[config.mk]
export PLATFORM = ihp-sg13g2
export DESIGN_NAME = multicycle_ctrl
export DESIGN_NICKNAME = d
export VERILOG_FILES = /design/src/rtl/multicycle_ctrl.sv
export SDC_FILE = /design/constraint.sdc
export NUM_CORES = 1
export LEC_CHECK = 0
export BUFFER_PORTS_ARGS = -buffer_cell sg13g2_buf_2
export CAP_MARGIN = 20
export CORE_MARGIN = 20
export CORE_UTILIZATION = 45
export DETAILED_ROUTE_END_ITERATION = 6
export PLACE_DENSITY = 0.79
export SLEW_MARGIN = 20
export SYNTH_ARGS = -nofsm -noshare
export SYNTH_HDL_FRONTEND = slang
export SYNTH_SLANG_ARGS = --single-unit
[constraint.sdc]
create_clock -name clk -period 3.7 [get_ports clk]
set_clock_uncertainty 0.15 [all_clocks]
set_input_delay 0.37 -clock clk [delete_from_list [all_inputs] [get_ports clk]]
set_output_delay 0.37 -clock clk [all_outputs]
set_load 0.02 [all_outputs]
[src/rtl/multicycle_ctrl.sv]
// Multicycle CPU control FSM: sequences fetch/decode/execute/memory/writeback and counts retired instructions.
// Define MULTICYCLE_CTRL_HALT_EN to park in HALT on an illegal opcode; otherwise an illegal opcode retires as a NOP.
module multicycle_ctrl (
    input  logic        clk,
    input  logic        rst_n,
    input  logic [4:0]  op,
    input  logic        zero,
    input  logic        mem_ready,
    output logic [1:0]  aluop,
    output logic        pcwrite,
    output logic        irwrite,
    output logic        memread,
    output logic        memwrite,
    output logic        regwrite,
    output logic        adrsrc,
    output logic        alusrca,
    output logic [1:0]  alusrcb,
    output logic [1:0]  resultsrc,
    output logic [3:0]  state,
    output logic [15:0] instr_count
);

    localparam logic [3:0] S_FETCH  = 4'd0;
    localparam logic [3:0] S_DECODE = 4'd1;
    localparam logic [3:0] S_EXEC_R = 4'd2;
    localparam logic [3:0] S_EXEC_I = 4'd3;
    localparam logic [3:0] S_MEMADR = 4'd4;
    localparam logic [3:0] S_MEMRD  = 4'd5;
    localparam logic [3:0] S_MEMWB  = 4'd6;
    localparam logic [3:0] S_MEMWR  = 4'd7;
    localparam logic [3:0] S_ALUWB  = 4'd8;
    localparam logic [3:0] S_BRANCH = 4'd9;
    localparam logic [3:0] S_JUMP   = 4'd10;
    localparam logic [3:0] S_HALT   = 4'd11;

    logic [3:0]  state_q, state_d;
    logic [15:0] instr_count_q, instr_count_d;
    logic        is_store_q, is_store_d;
    logic        retire;

    logic op_rtype, op_imm, op_load, op_store, op_branch, op_jump;

    assign op_rtype  = (op[4] == 1'b0);
    assign op_imm    = (op[4:3] == 2'b10);
    assign op_load   = (op == 5'b11000);
    assign op_store  = (op == 5'b11001);
    assign op_branch = (op == 5'b11010);
    assign op_jump   = (op == 5'b11011);

    // op is only valid in DECODE, so the load/store choice is latched there for MEMADR.
    always_comb begin
        state_d    = state_q;
        is_store_d = is_store_q;
        retire     = 1'b0;
        case (state_q)
            S_FETCH: begin
                if (mem_ready) state_d = S_DECODE;
            end
            S_DECODE: begin
                is_store_d = op_store;
                if (op_rtype)                   state_d = S_EXEC_R;
                else if (op_imm)                state_d = S_EXEC_I;
                else if (op_load || op_store)   state_d = S_MEMADR;
                else if (op_branch)             state_d = S_BRANCH;
                else if (op_jump)               state_d = S_JUMP;
                else begin
`ifdef MULTICYCLE_CTRL_HALT_EN
                    state_d = S_HALT;
`else
                    state_d = S_FETCH;
                    retire  = 1'b1;
`endif
                end
            end
            S_EXEC_R, S_EXEC_I: state_d = S_ALUWB;
            S_MEMADR: state_d = is_store_q ? S_MEMWR : S_MEMRD;
            S_MEMRD: begin
                if (mem_ready) state_d = S_MEMWB;
            end
            S_MEMWR: begin
                if (mem_ready) begin
                    state_d = S_FETCH;
                    retire  = 1'b1;
                end
            end
            S_ALUWB, S_MEMWB, S_BRANCH, S_JUMP: begin
                state_d = S_FETCH;
                retire  = 1'b1;
            end
`ifdef MULTICYCLE_CTRL_HALT_EN
            S_HALT: state_d = S_HALT;
`endif
            default: state_d = S_FETCH;
        endcase
    end

    assign instr_count_d = instr_count_q + {15'd0, retire};

    always_ff @(posedge clk) begin
        if (!rst_n) begin
            state_q       <= S_FETCH;
            instr_count_q <= 16'd0;
            is_store_q    <= 1'b0;
        end else begin
            state_q       <= state_d;
            instr_count_q <= instr_count_d;
            is_store_q    <= is_store_d;
        end
    end

    logic pcwrite_raw, irwrite_raw, memwrite_raw, regwrite_raw;

    always_comb begin
        aluop        = 2'b00;
        pcwrite_raw  = 1'b0;
        irwrite_raw  = 1'b0;
        memread      = 1'b0;
        memwrite_raw = 1'b0;
        regwrite_raw = 1'b0;
        adrsrc       = 1'b0;
        alusrca      = 1'b0;
        alusrcb      = 2'b00;
        resultsrc    = 2'b00;
        case (state_q)
            S_FETCH: begin
                memread     = 1'b1;
                alusrcb     = 2'b01;
                resultsrc   = 2'b10;
                irwrite_raw = mem_ready;
                pcwrite_raw = mem_ready;
            end
            S_EXEC_R: begin
                alusrca = 1'b1;
                aluop   = 2'b10;
            end
            S_EXEC_I: begin
                alusrca = 1'b1;
                alusrcb = 2'b10;
                aluop   = 2'b11;
            end
            S_MEMADR: begin
                alusrca = 1'b1;
                alusrcb = 2'b10;
            end
            S_MEMRD: begin
                memread = 1'b1;
                adrsrc  = 1'b1;
            end
            S_MEMWB: begin
                regwrite_raw = 1'b1;
                resultsrc    = 2'b01;
            end
            S_MEMWR: begin
                memwrite_raw = 1'b1;
                adrsrc       = 1'b1;
            end
            S_ALUWB: regwrite_raw = 1'b1;
            S_BRANCH: begin
                alusrca     = 1'b1;
                aluop       = 2'b01;
                pcwrite_raw = zero;
            end
            S_JUMP: begin
                pcwrite_raw = 1'b1;
                resultsrc   = 2'b10;
                alusrcb     = 2'b10;
            end
            default: ;
        endcase
    end

    // Write enables are suppressed while reset is asserted so an interrupted access cannot commit.
    assign pcwrite     = pcwrite_raw  & rst_n;
    assign irwrite     = irwrite_raw  & rst_n;
    assign memwrite    = memwrite_raw & rst_n;
    assign regwrite    = regwrite_raw & rst_n;
    assign state       = state_q;
    assign instr_count = instr_count_q;

endmodule
; ---- Yosys cells after proc, flatten, opt, wreduce, memory -nomap -nowiden
; Cells that the tools add are included.
[word_totals]
reg_bits = 21
in_bits = 9
out_inout_bits = 33
word_cells = 64
[op_classes]
addsub = 1
n_eq_ne = 18
n_mux = 27
n_bitwise = 4
reduce_logical = 11
[op_table]
columns = op, count
row1 = two-way mux 4 bit, 8
row2 = case mux 4 bit (6 select lines), 1
row3 = equality test 5 bit (second input constant), 4
row4 = adder 16 x 1 -> 16 bit, 1
row5 = equality test 4 x 3 -> 1 bit (second input constant), 4
row6 = equality test 4 bit (second input constant), 3
row7 = two-way mux 1 bit, 12
row8 = OR reduction 2 bit, 5
row9 = equality test 4 x 2 -> 1 bit (second input constant), 2
row10 = case mux 2 bit (2 select lines), 2
row11 = OR reduction 4 bit, 2
row12 = != test 2 bit (second input constant), 3
row13 = case mux 1 bit (3 select lines), 2
row14 = case mux 2 bit (3 select lines), 1
row15 = bitwise AND 1 bit, 4
row16 = equality test 4 x 1 -> 1 bit (second input constant), 1
row17 = zero test 4 bit, 1
row18 = AND reduction 3 bit, 1
row19 = OR reduction 3 bit, 1
row20 = equality test 2 bit (second input constant), 1
row21 = two-way mux 2 bit, 1
row22 = logical OR 1 bit, 1

; ---- Logic depth before layout (Yosys ltp)
; Gate-level depths: netlist of run 1.
[logic_depth]
ltp_word = 8
mapped_depth = 7
mapped_depth_nobuf = 5

; ---- Worst setup path after synthesis of run 1
; Ideal clock, no wire load.
[synth_path]
kind = reg2out
start = register state_q[0] (netlist: state[0])
end = output pcwrite
t_arrival_ns = 1.017
required_ns = 3.180
setup_slack_ns = 2.163
path_stages_with_launch = 7
path_buffers = 1
path_cell_list = dfrbpq_1 -> buf_8 -> nor2_1 -> nand2_1 -> inv_1 -> and3_1 -> nand2b_1
[synth_between]
elab_chain_cells = 3
elab_cells_between_ends = 5
classes_between = 2 x eq/ne / 1 x mux / 1 x bitwise / 1 x reduce/logical
[synth_lines]
columns = element, line
row1 = "start, declared", 36  ; logic [3:0] state_q, state_d;
row2 = "start signal, assigned", 105  ; state_q <= state_d;
row3 = equality test 4 bit or zero test 4 bit (tied branches), 124  ; case (state_q)
row4 = case mux 1 bit (3 select lines) *, 124
row5 = bitwise AND 1 bit *, 173  ; assign pcwrite = pcwrite_raw & rst_n;
row6 = "end, declared", 10  ; output logic pcwrite,
; Every way passes the cells marked *; elsewhere a longest branch is shown, timed or not.

; ---- Worst setup path after layout of run 1
[layout_path]
start = register state_q[2] (netlist: state[2])
end = output pcwrite
; Same word-level chain as after synthesis.

==> summary.txt, run 1 <==
Run status
  – Outcome: finished, final reports clean

Synthesis
  – Register area share after synthesis: between 30% and 40%
  – Post-synth cell types: 30
  – Mapped Area: around 0.0026 mm²
  – Synth warnings: 1
  – Synth Register Bits: 21
  – Mapped Cells: around 180
  – Primary FF master, synth: dfrbpq_1
  – Syn_area_per_cell: 14.6 µm²

GRT
  – Tot GR Track Use: under 10%
  – Vias in the first global route: about 1400
  – Largest net degree at the start of global routing: 9
  – First-pass GRT wire length: around 8300 µm
  – Grt total ovfl: 0
  – Initial antenna violation count: 0

Layout
  – Layout Cells excl Fill: between 200 and 300
  – Commonest non-fill, non-tap cell in the layout: buf_2
  – # diodes: 0
  – Layout area overhead: 21.1%
  – Share of cells above drive strength 1: 20.4%
  – Commonest non-fill, non-tap cells in the layout: buf_2, nor2_1, dfrbpq_1, tiehi, and2_1
  – Fin nets: approximately 260

Routing
  – Drt pass-1 iters: 3
  – Avg WL per Cell: between 20 and 25 µm
  – Avg Vias per Cell: between 5 and 6
  – DRT Wirelength: ~5100 µm
  – DR vias: 1299
  – Iteration-0 DRC Markers: 38
  – Antenna Nets Post-Route: 0
  – Post-route DRC: 0

Worst setup path
  – Critical path fanouts, max: 7
  – Worst R2R Start: state[1]
  – CP Launch Point: state[2]
  – Reg2reg setup slack: roughly 2000 ps
  – Crit Path Category: reg -> out
  – CP startpoint kind: flop
  – WP data arrival: 1320 ps
  – Crit end category: output port
  – Critical path required time: around 3200 ps
  – RR Endpoint: instr_count[15]
  – Reg2Reg Depth: 7

STA
  – Slew headroom: between 90% and 100%
  – Fin crit share: about 50%
  – RSZ-0062 raised after global routing: false
  – Final slew viol count: 0
  – Final setup viols: 0
  – Hold Fails Final Rpt: 0
  – Max Fclk: between 500 and 600 MHz
  – Max-fanout violation count: 0
  – Worst-Margin Slew: between 200 and 250 ps
  – Setup_tns: 0 ps
  – Shortest period the worst path allows: between 1500 and 2000 ps

Floorplan
  – Tap Count: 0
  – Die X: approximately 120 µm
  – DIE AREA: approximately 0.014 mm²
  – Io pins: 42
  – Core area: 0.00545 mm²
  – Starting Density: approximately half
  – Die height: approximately 120 µm
  – Row Count: 19

Clock network
  – CTS Sinks: 21
  – Hold buffers post-CTS: 0
  – CTS tree: done
  – Worst-Skew Late Latency: 190 ps
  – H-tree levels: 2
  – Post-CTS setup buffers: 0
  – Clk root buf: buf_4
  – Clock slew at reported path FFs: 50 ps
  – CTS max path bufs: 2
  – Post-CTS Resized: 0
  – Total CTS buffers: 5

Place
  – Placed Instances: between 200 and 250
  – Post-DP HPWL: about 4100 µm
  – IO Port Bufs: 41
  – Final Wtd Congestion: approximately 0.51

Min path
  – Worst hold endpoint: is_store_q
  – Hold path startpoint: is_store_q
  – Hold path depth: 2
  – Worst hold path type: reg -> reg

Pwr
  – Total power: ~0.00074 W
  – Comb power frac: between 30 and 40%
  – Psw: around 0.00025 W
  – Leak: approximately 150 nW
  – Pwr dens: 234 mW/mm²
  – Sequential share of power: 47.4%
  – P_int: between 0.0004 and 0.0005 W
  – Clock Power Share: ~14%
  – Net Sw Frac: about a third
  – Worst IR drop on VDD: 1.98 mV

Job
  – Max cap viols: 0
power by group through the flow:
stage | sequential [W] | clock (W) | combinational (W)
finish | 0.000352 | 0.000104 | 0.000287
global route | 0.000354 | 0.000116 | 0.000317
CTS | 0.000351 | 0.000108 | 0.000288
detailed placement | 0.000355 | 0 | 0.000288
global placement | 0.000355 | 0 | 0.000288
floorplan | 0.000363 | 0 | 0.000205
Yosys cell counts, types with 3 or more instances:
| master | number | area share (%) |
|---|---|---|
| a21oi_1 | 13 | 4.5 |
| a22oi_1 | 3 | 1.2 |
| and2_1 | 19 | 6.6 |
| buf_1 | 4 | 1.1 |
| buf_8 | 4 | 3.6 |
| dfrbpq_1 | 21 | 39 |
| inv_1 | 8 | 1.7 |
| mux2_1 | 9 | 6.2 |
| nand2_1 | 13 | 3.6 |
| nand3_1 | 7 | 2.4 |
| nor2_1 | 22 | 6.1 |
| nor2b_1 | 5 | 1.7 |
| nor3_1 | 13 | 4.5 |
| nor4_2 | 3 | 2.5 |
| o21ai_1 | 11 | 3.8 |
| or3_1 | 4 | 1.9 |
area by class of cell:
class                   count  area (µm²)
multi-input cells         139        1400
clock inverters             3        16.3
repair buffers             53         459
flip-flops and latches     21        1030
clock buffers               5        72.6
inverters                   8        43.5
fillers                   322        2280
tie cells                  21         152
critical path, stage by stage, from the launching register on:
cell and delay [ps]:
dfrbpq_1 220, buf_1 140, nor2_1 200, nand2_1 170, inv_1 70, and3_1 150
nand2b_1 80, buf_2 100
kinds of logic after synthesis:
| kind of cell | Yosys count | share of synthesized area (%) |
|---|---|---|
| other | 1 | 0.277 |
| XOR/XNOR | 1 | 0.555 |
| buffers and inverters | 18 | 7.07 |
| AND/OR/NAND/NOR | 100 | 36.0 |
| multiplexers | 9 | 6.24 |
| flip-flops | 21 | 39.3 |
| AO/OA/AOI/OAI | 29 | 10.5 |
state kept, by name (all words and copies together), names as in the netlist:
signal       cells
instr_count     16
is_store_q       1
state            4
worst max path at each step:
stage | to | slack (ps) | cells after the start
after detailed placement | instr_count[15] | 2060 | 7
after global placement | instr_count[13] | 2060 | 7
after global routing | pcwrite | 1730 | 7
final | pcwrite | 1860 | 7
after floorplan | pcwrite | 2160 | 6
after CTS | pcwrite | 1890 | 7
stage by stage:
| stage | area (µm²) | hold slack (ps) | util, % | worst slack [ps] |
|---|---|---|---|---|
| detailed placement | 3080 | 159 | 56.5 | 2060 |
| floorplan | 2760 | 144 | - | 2160 |
| global route | 3170 | 212 | 58.2 | 1730 |
| CTS | 3170 | 171 | 58.2 | 1890 |
| global placement | 3080 | 170 | 56.5 | 2060 |
| finish | 3170 | 172 | 58.2 | 1860 |
per-layer routing:
metal / wire length (µm) / vias to the layer above / track usage [%] / part of all wire (%)
Metal4: 1 / 0 / 0 / 0.020
Metal1: - / 753 / - / -
Metal3: 1990 / 2 / 7.45 / 39
Metal2: 3120 / 544 / 14.7 / 61
Metal5: 0 / - / 0 / 0
(Power assumes the default switching activity.)
==> inputs of run 2 (changes only) <==
--- a/config.mk
+++ b/config.mk
@@ -10,7 +10,7 @@
 export CORE_MARGIN = 20
 export CORE_UTILIZATION = 45
 export DETAILED_ROUTE_END_ITERATION = 6
-export PLACE_DENSITY = 0.79
+export PLACE_DENSITY = 0.82
 export SLEW_MARGIN = 20
 export SYNTH_ARGS = -nofsm -noshare
 export SYNTH_HDL_FRONTEND = slang
==> constraint.sdc (replaced) <==
create_clock -name clk -period 1.5 [get_ports clk]
set_clock_uncertainty 0.15 [all_clocks]
set_input_delay 0.15 -clock clk [delete_from_list [all_inputs] [get_ports clk]]
set_output_delay 0.15 -clock clk [all_outputs]
set_load 0.02 [all_outputs]
==> run 2 against run 1 <==
- register-to-register slack lost 1900 ps
- first-iteration DRC count grew 76%
- sequential share of layout area shrank 0.87 points
- count of clock-buffer cells in the layout is the same
- non-clock buffer count grew 9
- worst setup slack lost 1800 ps
- critical path type unchanged
- critical endpoint is now regwrite
- largest power group unchanged
==> summary.txt, run 2 (synthesis gave the netlist of run 1 again) <==
Worst setup path
  – Critical path required time: 1200 ps (-1980 ps)
  – Crit end category: output port
  – Worst setup endpoint: regwrite
  – CP Launch Point: state[3]
  – Reg2reg setup slack: 100 ps (-1930 ps)
  – Crit Path Category: reg -> out
  – Reg2Reg Depth: 5 (-2)
  – Critical path fanouts, max: 8 (+1)
  – RR Endpoint: instr_count[15]
  – CP startpoint kind: flop
  – WP data arrival: 1110 ps (-210 ps)
  – Worst R2R Start: instr_count[2]

Job
  – Max cap viols: 0 (unchanged)

Layout
  – # diodes: 0 (unchanged)
  – Fin nets: 267 (+3.5%)
  – Fill count: 328 (+1.9%)
  – Largest register FFs: 16 (unchanged)
  – Share of cells above drive strength 1: 22.8% (+2.4 points)
  – Commonest non-fill, non-tap cell in the layout: buf_2
  – Layout Cells excl Fill: 259 (+3.6%)
  – Commonest non-fill, non-tap cells in the layout: buf_2, tiehi, nor2_1, dfrbpq_1, and2_1
  – Layout area overhead: 24.6%

STA
  – Max-fanout violation count: 0 (unchanged)
  – Final setup viols: 0 (unchanged)
  – Final slew viol count: 0 (unchanged)
  – Slew headroom: 90.9% (+0.33 points)
  – Worst-Margin Slew: 228 ps (-8.34 ps)
  – Setup_tns: 0 ps (unchanged)
  – Max Fclk: ~710 MHz
  – Shortest period the worst path allows: ~1400 ps
  – Fin crit share: a little over nine tenths
  – Hold Fails Final Rpt: 0 (unchanged)

Clock network
  – Worst-Skew Late Latency: 190 ps (about the same)
  – Post-CTS setup buffers: 0 (unchanged)
  – CTS tree: done
  – CTS max path bufs: 2 (unchanged)
  – Clk root buf: buf_4
  – H-tree levels: 2 (unchanged)
  – Hold buffers post-CTS: 0 (unchanged)
  – Total CTS buffers: 5 (unchanged)
  – CTS Sinks: 21 (unchanged)
  – Clock slew at reported path FFs: 40 ps (about the same)

Floorplan
  – Die height: 116 µm (unchanged)
  – Tap Count: 0 (unchanged)
  – DIE AREA: 0.0135 mm² (unchanged)
  – Row Count: 19 (unchanged)
  – Die X: 116 µm (unchanged)
  – Core area: 0.00545 mm² (unchanged)
  – Starting Density: 48.0% (unchanged)
  – Io pins: 42 (unchanged)

Pwr
  – Pwr dens: 577 mW/mm² (+150%)
  – Worst IR drop on VDD: 6.56 mV (+230%)
  – Leak: 147 nW (-4.8%)

GRT
  – First-pass GRT wire length: 8430 µm (+1.5%)
  – Tot GR Track Use: 5.47% (+0.16 points)
  – Grt total ovfl: 0 (unchanged)
  – Largest net degree at the start of global routing: 9 (unchanged)
  – Vias in the first global route: 1361 (+0.44%)
  – Initial antenna violation count: 0 (unchanged)

Place
  – Final Wtd Congestion: 0.508 (-0.18%)
  – IO Port Bufs: 41 (unchanged)
  – Post-DP HPWL: 4250 µm (+2.9%)
  – Placed Instances: 251 (+3.7%)

Routing
  – Post-route DRC: 0 (unchanged)
  – Iteration-0 DRC Markers: 67 (+76%)
  – DR vias: 1409 (+8.5%)
  – Avg Vias per Cell: 5.44 (+4.7%)
  – Antenna Nets Post-Route: 0 (unchanged)
  – Avg WL per Cell: 19.9 µm (-2.6%)
  – Drt pass-1 iters: 4 (+1)
  – DRT Wirelength: 5160 µm (+0.88%)

Run status
  – Outcome: finished, final reports clean

Min path
  – Hold path depth: 3 (+1)
  – Worst hold path type: in -> reg
-- run 2: cell count changes in the layout (fill, tap and decap cells not counted), sizes merged --
cell / change
buf: +9
-- run 2: per-stage QoR --
| stage | power (W) | util [%] | hold slack [ps] | area, µm² | setup WS, ps |
|---|---|---|---|---|---|
| floorplan | 0.00140 | - | 105 | 2760 | 158 |
| global placement | 0.00160 | 57.8 | 164 | 3150 | 163 |
| detailed placement | 0.00161 | 57.8 | 171 | 3150 | 124 |
| CTS | 0.00187 | 59.5 | 0.0570 | 3240 | 3.71 |
| global route | 0.00200 | 59.9 | 8.24 | 3260 | -14.5 |
| finish | 0.00188 | 59.9 | 9.42 | 3260 | 86.4 |
-- run 2: per-layer routing --
metal | GRT usage (%) | vias up | wire (µm)
Metal5 | 0 | - | 0
Metal4 | 0 | 0 | 96
Metal3 | 7.50 | 30 | 1940
Metal2 | 15.4 | 605 | 3120
Metal1 | - | 774 | -
-- run 2: worst min path at each step --
stage,slack [ps],from,endpoint
after floorplan,100,op[2],instr_count[0]
after global placement,160,is_store_q,is_store_q
after detailed placement,170,is_store_q,is_store_q
after CTS,0.06,op[0],is_store_q
after global routing,8,op[0],is_store_q
final,9,op[0],is_store_q
-- run 2: repair_timing --
action / CTS / global route
resized for setup: 2 / 6
cloned: 0 / 0
setup endpoints to repair: 1 / 7
-- run 2: layout make-up --
type	count	area (µm²)	area share [%]
clock inverter	3	16.3	0.501
clock buffer	5	72.6	2.23
inverter	8	43.5	1.34
timing repair buffer	62	535	16.4
tie	21	152	4.67
multi-input combinational	139	1410	43.2
sequential	21	1030	31.6
-- run 2: power by group --
part	switching (W)	internal, W
Clock	0.000126	0.000129
Sequential	0.0000432	0.000829
Combinational	0.000458	0.000297
-- run 2: worst max-delay path, stage by stage, from the launching register on --
cell	delay, ps
dfrbpq_2	240
buf_1	150
nor2b_1	210
a21oi_1	100
nor3_1	90
buf_2	130
==> inputs of run 3 (changes only) <==
--- a/config.mk
+++ b/config.mk
@@ -10,7 +10,7 @@
 export CORE_MARGIN = 20
 export CORE_UTILIZATION = 45
 export DETAILED_ROUTE_END_ITERATION = 6
-export PLACE_DENSITY = 0.82
+export PLACE_DENSITY = 0.72
 export SLEW_MARGIN = 20
 export SYNTH_ARGS = -nofsm -noshare
 export SYNTH_HDL_FRONTEND = slang
==> run 3 against run 2 <==
- cell count fell by 0.77%
- via count fell by 5.2%
- first-iteration DRC count fell by 24%
- global-route usage barely moved
- cell area rose by 0.22%
- non-clock buffer count fell by 2
- count of clock-buffer cells in the layout did not move
- fmax rose by 0.30%
- sequential cell count did not move
- critical path depth rose by 2
- register-to-register slack improved by 20 ps
- wire length fell by 0.21%
- highest routed layer unchanged
==> summary.txt, run 3 (synthesis gave the netlist of run 1 again) <==
Worst setup path
  – Reg2reg setup slack: 120 ps (+20 ps)
  – Worst path bufs/invs: 3 (+1)
  – CP startpoint kind: flop
  – Reg2Reg Depth: 6 (+1)
  – Crit Path Category: reg -> out
  – Family with the most delay on the worst path: simple AND/OR/NAND/NOR gates
  – WP data arrival: 1110 ps (about the same)
  – Critical path required time: 1200 ps (about the same)
  – Worst path max stage delay: 230 ps (about the same)
  – Slowest stage cell, crit path: dfrbpq_1
  – Worst R2R Start: instr_count[2]
  – Critical path fanouts, max: 7 (-1)
  – RR Endpoint: instr_count[9]
  – Critical Path, Cell by Cell: buf_1, nor2_2, nand2_2, inv_1, and3_1, nand2b_1, buf_2
  – Crit end category: output port

Routing
  – DRT Wirelength: 5150 µm (-0.21%)
  – Antenna Nets Post-Route: 0 (unchanged)
  – Post-route DRC: 0 (unchanged)
  – Metal2 Routed Length: 2890 µm (-7.4%)
  – Avg WL per Cell: 20.0 µm (+0.56%)
  – Iteration-0 DRC Markers: 51 (-24%)
  – Metal3 routed WL: 2210 µm (+14%)
  – Avg Vias per Cell: 5.20 (-4.4%)
  – DR vias: 1336 (-5.2%)
  – Drt pass-1 iters: 4 (unchanged)
  – Metal4 wire len: 44 µm (-54%)

Min path
  – Hold path startpoint: op[2]
  – Worst hold endpoint: instr_count[0]
  – Worst hold path type: in -> reg
  – Hold path depth: 3 (unchanged)

STA
  – Hold Fails Final Rpt: 0 (unchanged)
  – Shortest period the worst path allows: 1410 ps (-4.25 ps)
  – Fin crit share: 94.0% (-0.28 points)
  – RSZ-0062 raised after global routing: true
  – Final slew viol count: 0 (unchanged)
  – Setup_tns: 0 ps (unchanged)
  – Worst-Margin Slew: 210 ps (-17.6 ps)
  – Max Fclk: 710 MHz (+0.30%)
  – Slew headroom: 91.6% (+0.70 points)
  – Max-fanout violation count: 0 (unchanged)
  – Final setup viols: 0 (unchanged)

Clock network
  – CTS Sinks: 21 (unchanged)
  – Worst-Skew Late Latency: 190 ps (about the same)
  – Clock slew at reported path FFs: 40 ps (about the same)
  – H-tree levels: 2 (unchanged)
  – Total CTS buffers: 5 (unchanged)
  – CTS max path bufs: 2 (unchanged)
  – Clk root buf: buf_4
  – CTS tree: done

Floorplan
  – Die height: 116 µm (unchanged)
  – Die X: 116 µm (unchanged)
  – Core area: 0.00545 mm² (unchanged)
  – DIE AREA: 0.0135 mm² (unchanged)
  – Starting Density: 48.0% (unchanged)
  – Row Count: 19 (unchanged)
  – Io pins: 42 (unchanged)
  – Tap Count: 0 (unchanged)

Layout
  – Commonest non-fill, non-tap cell in the layout: buf_2
  – Layout area overhead: 24.9%
  – Share of cells above drive strength 1: 23.3% (+0.57 points)
  – Fin nets: 265 (-0.75%)
  – Layout Cells excl Fill: 257 (-0.77%)
  – Commonest non-fill, non-tap cells in the layout: buf_2, nor2_1, tiehi, dfrbpq_1, and2_1
  – Largest register FFs: 16 (unchanged)
  – # diodes: 0 (unchanged)

GRT
  – Top Usage Layer GRT: Metal2
  – Largest net degree at the start of global routing: 9 (unchanged)
  – Grt total ovfl: 0 (unchanged)
  – Grt Metal3 use: 8.80% (+1.3 points)
  – Metal4 usage: 0% (unchanged)
  – Tot GR Track Use: 5.50% (+0.030 points)
  – Initial antenna violation count: 0 (unchanged)
  – Metal2 usage: 13.8% (-1.6 points)
  – First-pass GRT wire length: 8490 µm (+0.68%)
  – Vias in the first global route: 1415 (+4.0%)

Job
  – Max cap viols: 0 (unchanged)

Place
  – Post-DP HPWL: 4120 µm (-3.0%)
  – Final Wtd Congestion: 0.551 (+8.4%)
  – Placed Instances: 247 (-1.6%)
  – IO Port Bufs: 41 (unchanged)

Pwr
  – Total power: 0.00189 W (+0.62%)
  – Leak: 146 nW (-0.24%)
  – Pwr dens: 580 mW/mm² (+0.40%)
  – Worst IR drop on VDD: 5.85 mV (-11%)

Run status
  – Outcome: finished, final reports clean
## run 3: cell types whose count changed in the layout (fill, tap and decap cells not counted)
cell / delta
nor2_1: +1
nor2_2: -1
dlygate4sd3_1: +2
nor2b_2: +2
buf_1: -4
nor2b_1: -2
## run 3: layout make-up
cell class	count	area, µm²
tie cells	21	152
multi-input cells	139	1410
flip-flops and latches	21	1030
repair buffers	60	539
fillers	324	2180
clock inverters	3	16.3
inverters	8	43.5
clock buffers	5	72.6
## run 3: through the flow
step | utilization (%) | worst slack, ps | cell area, µm² | hold slack, ps
finish | 60.0 | 90.7 | 3270 | 14.8
floorplan | - | 158 | 2760 | 105
global route | 60.0 | -19.9 | 3270 | 18.7
CTS | 59.2 | 12.6 | 3230 | 8.14
global placement | 57.2 | 130 | 3120 | 173
detailed placement | 57.2 | 134 | 3120 | 165
## run 3: timing repair
| item | 4_1_cts | 5_1_grt |
|---|---|---|
| endpoints found under the setup margin | 1 | 5 |
| resized for setup | 2 | 7 |
| setup buffers | 0 | 0 |
| hold endpoints to repair | 1 | 1 |
| hold buffers | 1 | 1 |
## run 3: worst max-delay path by stage
stage / cells after the start / end / start / slack [ps]
detailed placement: 6 / instr_count[9] / instr_count[2] / 130
global placement: 6 / instr_count[9] / instr_count[2] / 130
CTS: 7 / pcwrite / state[0] / 10
finish: 7 / pcwrite / state[0] / 90
floorplan: 7 / instr_count[14] / state[2] / 160
global route: 7 / pcwrite / state[0] / -20
## run 3: where the power goes
group	switching, W	total, W	internal [W]
clock network	0.000131	0.000260	0.000129
logic	0.000462	0.000762	0.000300
registers	0.0000436	0.000873	0.000829
## run 3: worst reg2reg max path, delay by kind of cell, from the launching register on
kind	cells	stage delay, ps
buffers and inverters	2	270
AND/OR/NAND/NOR	3	430
multiplexers	1	180
flip-flops	1	230
## run 3: layer usage
metal,up-vias,part of all wire [%]
Metal5,-,0
Metal1,765,-
Metal4,0,0.86
Metal2,555,56
Metal3,16,43
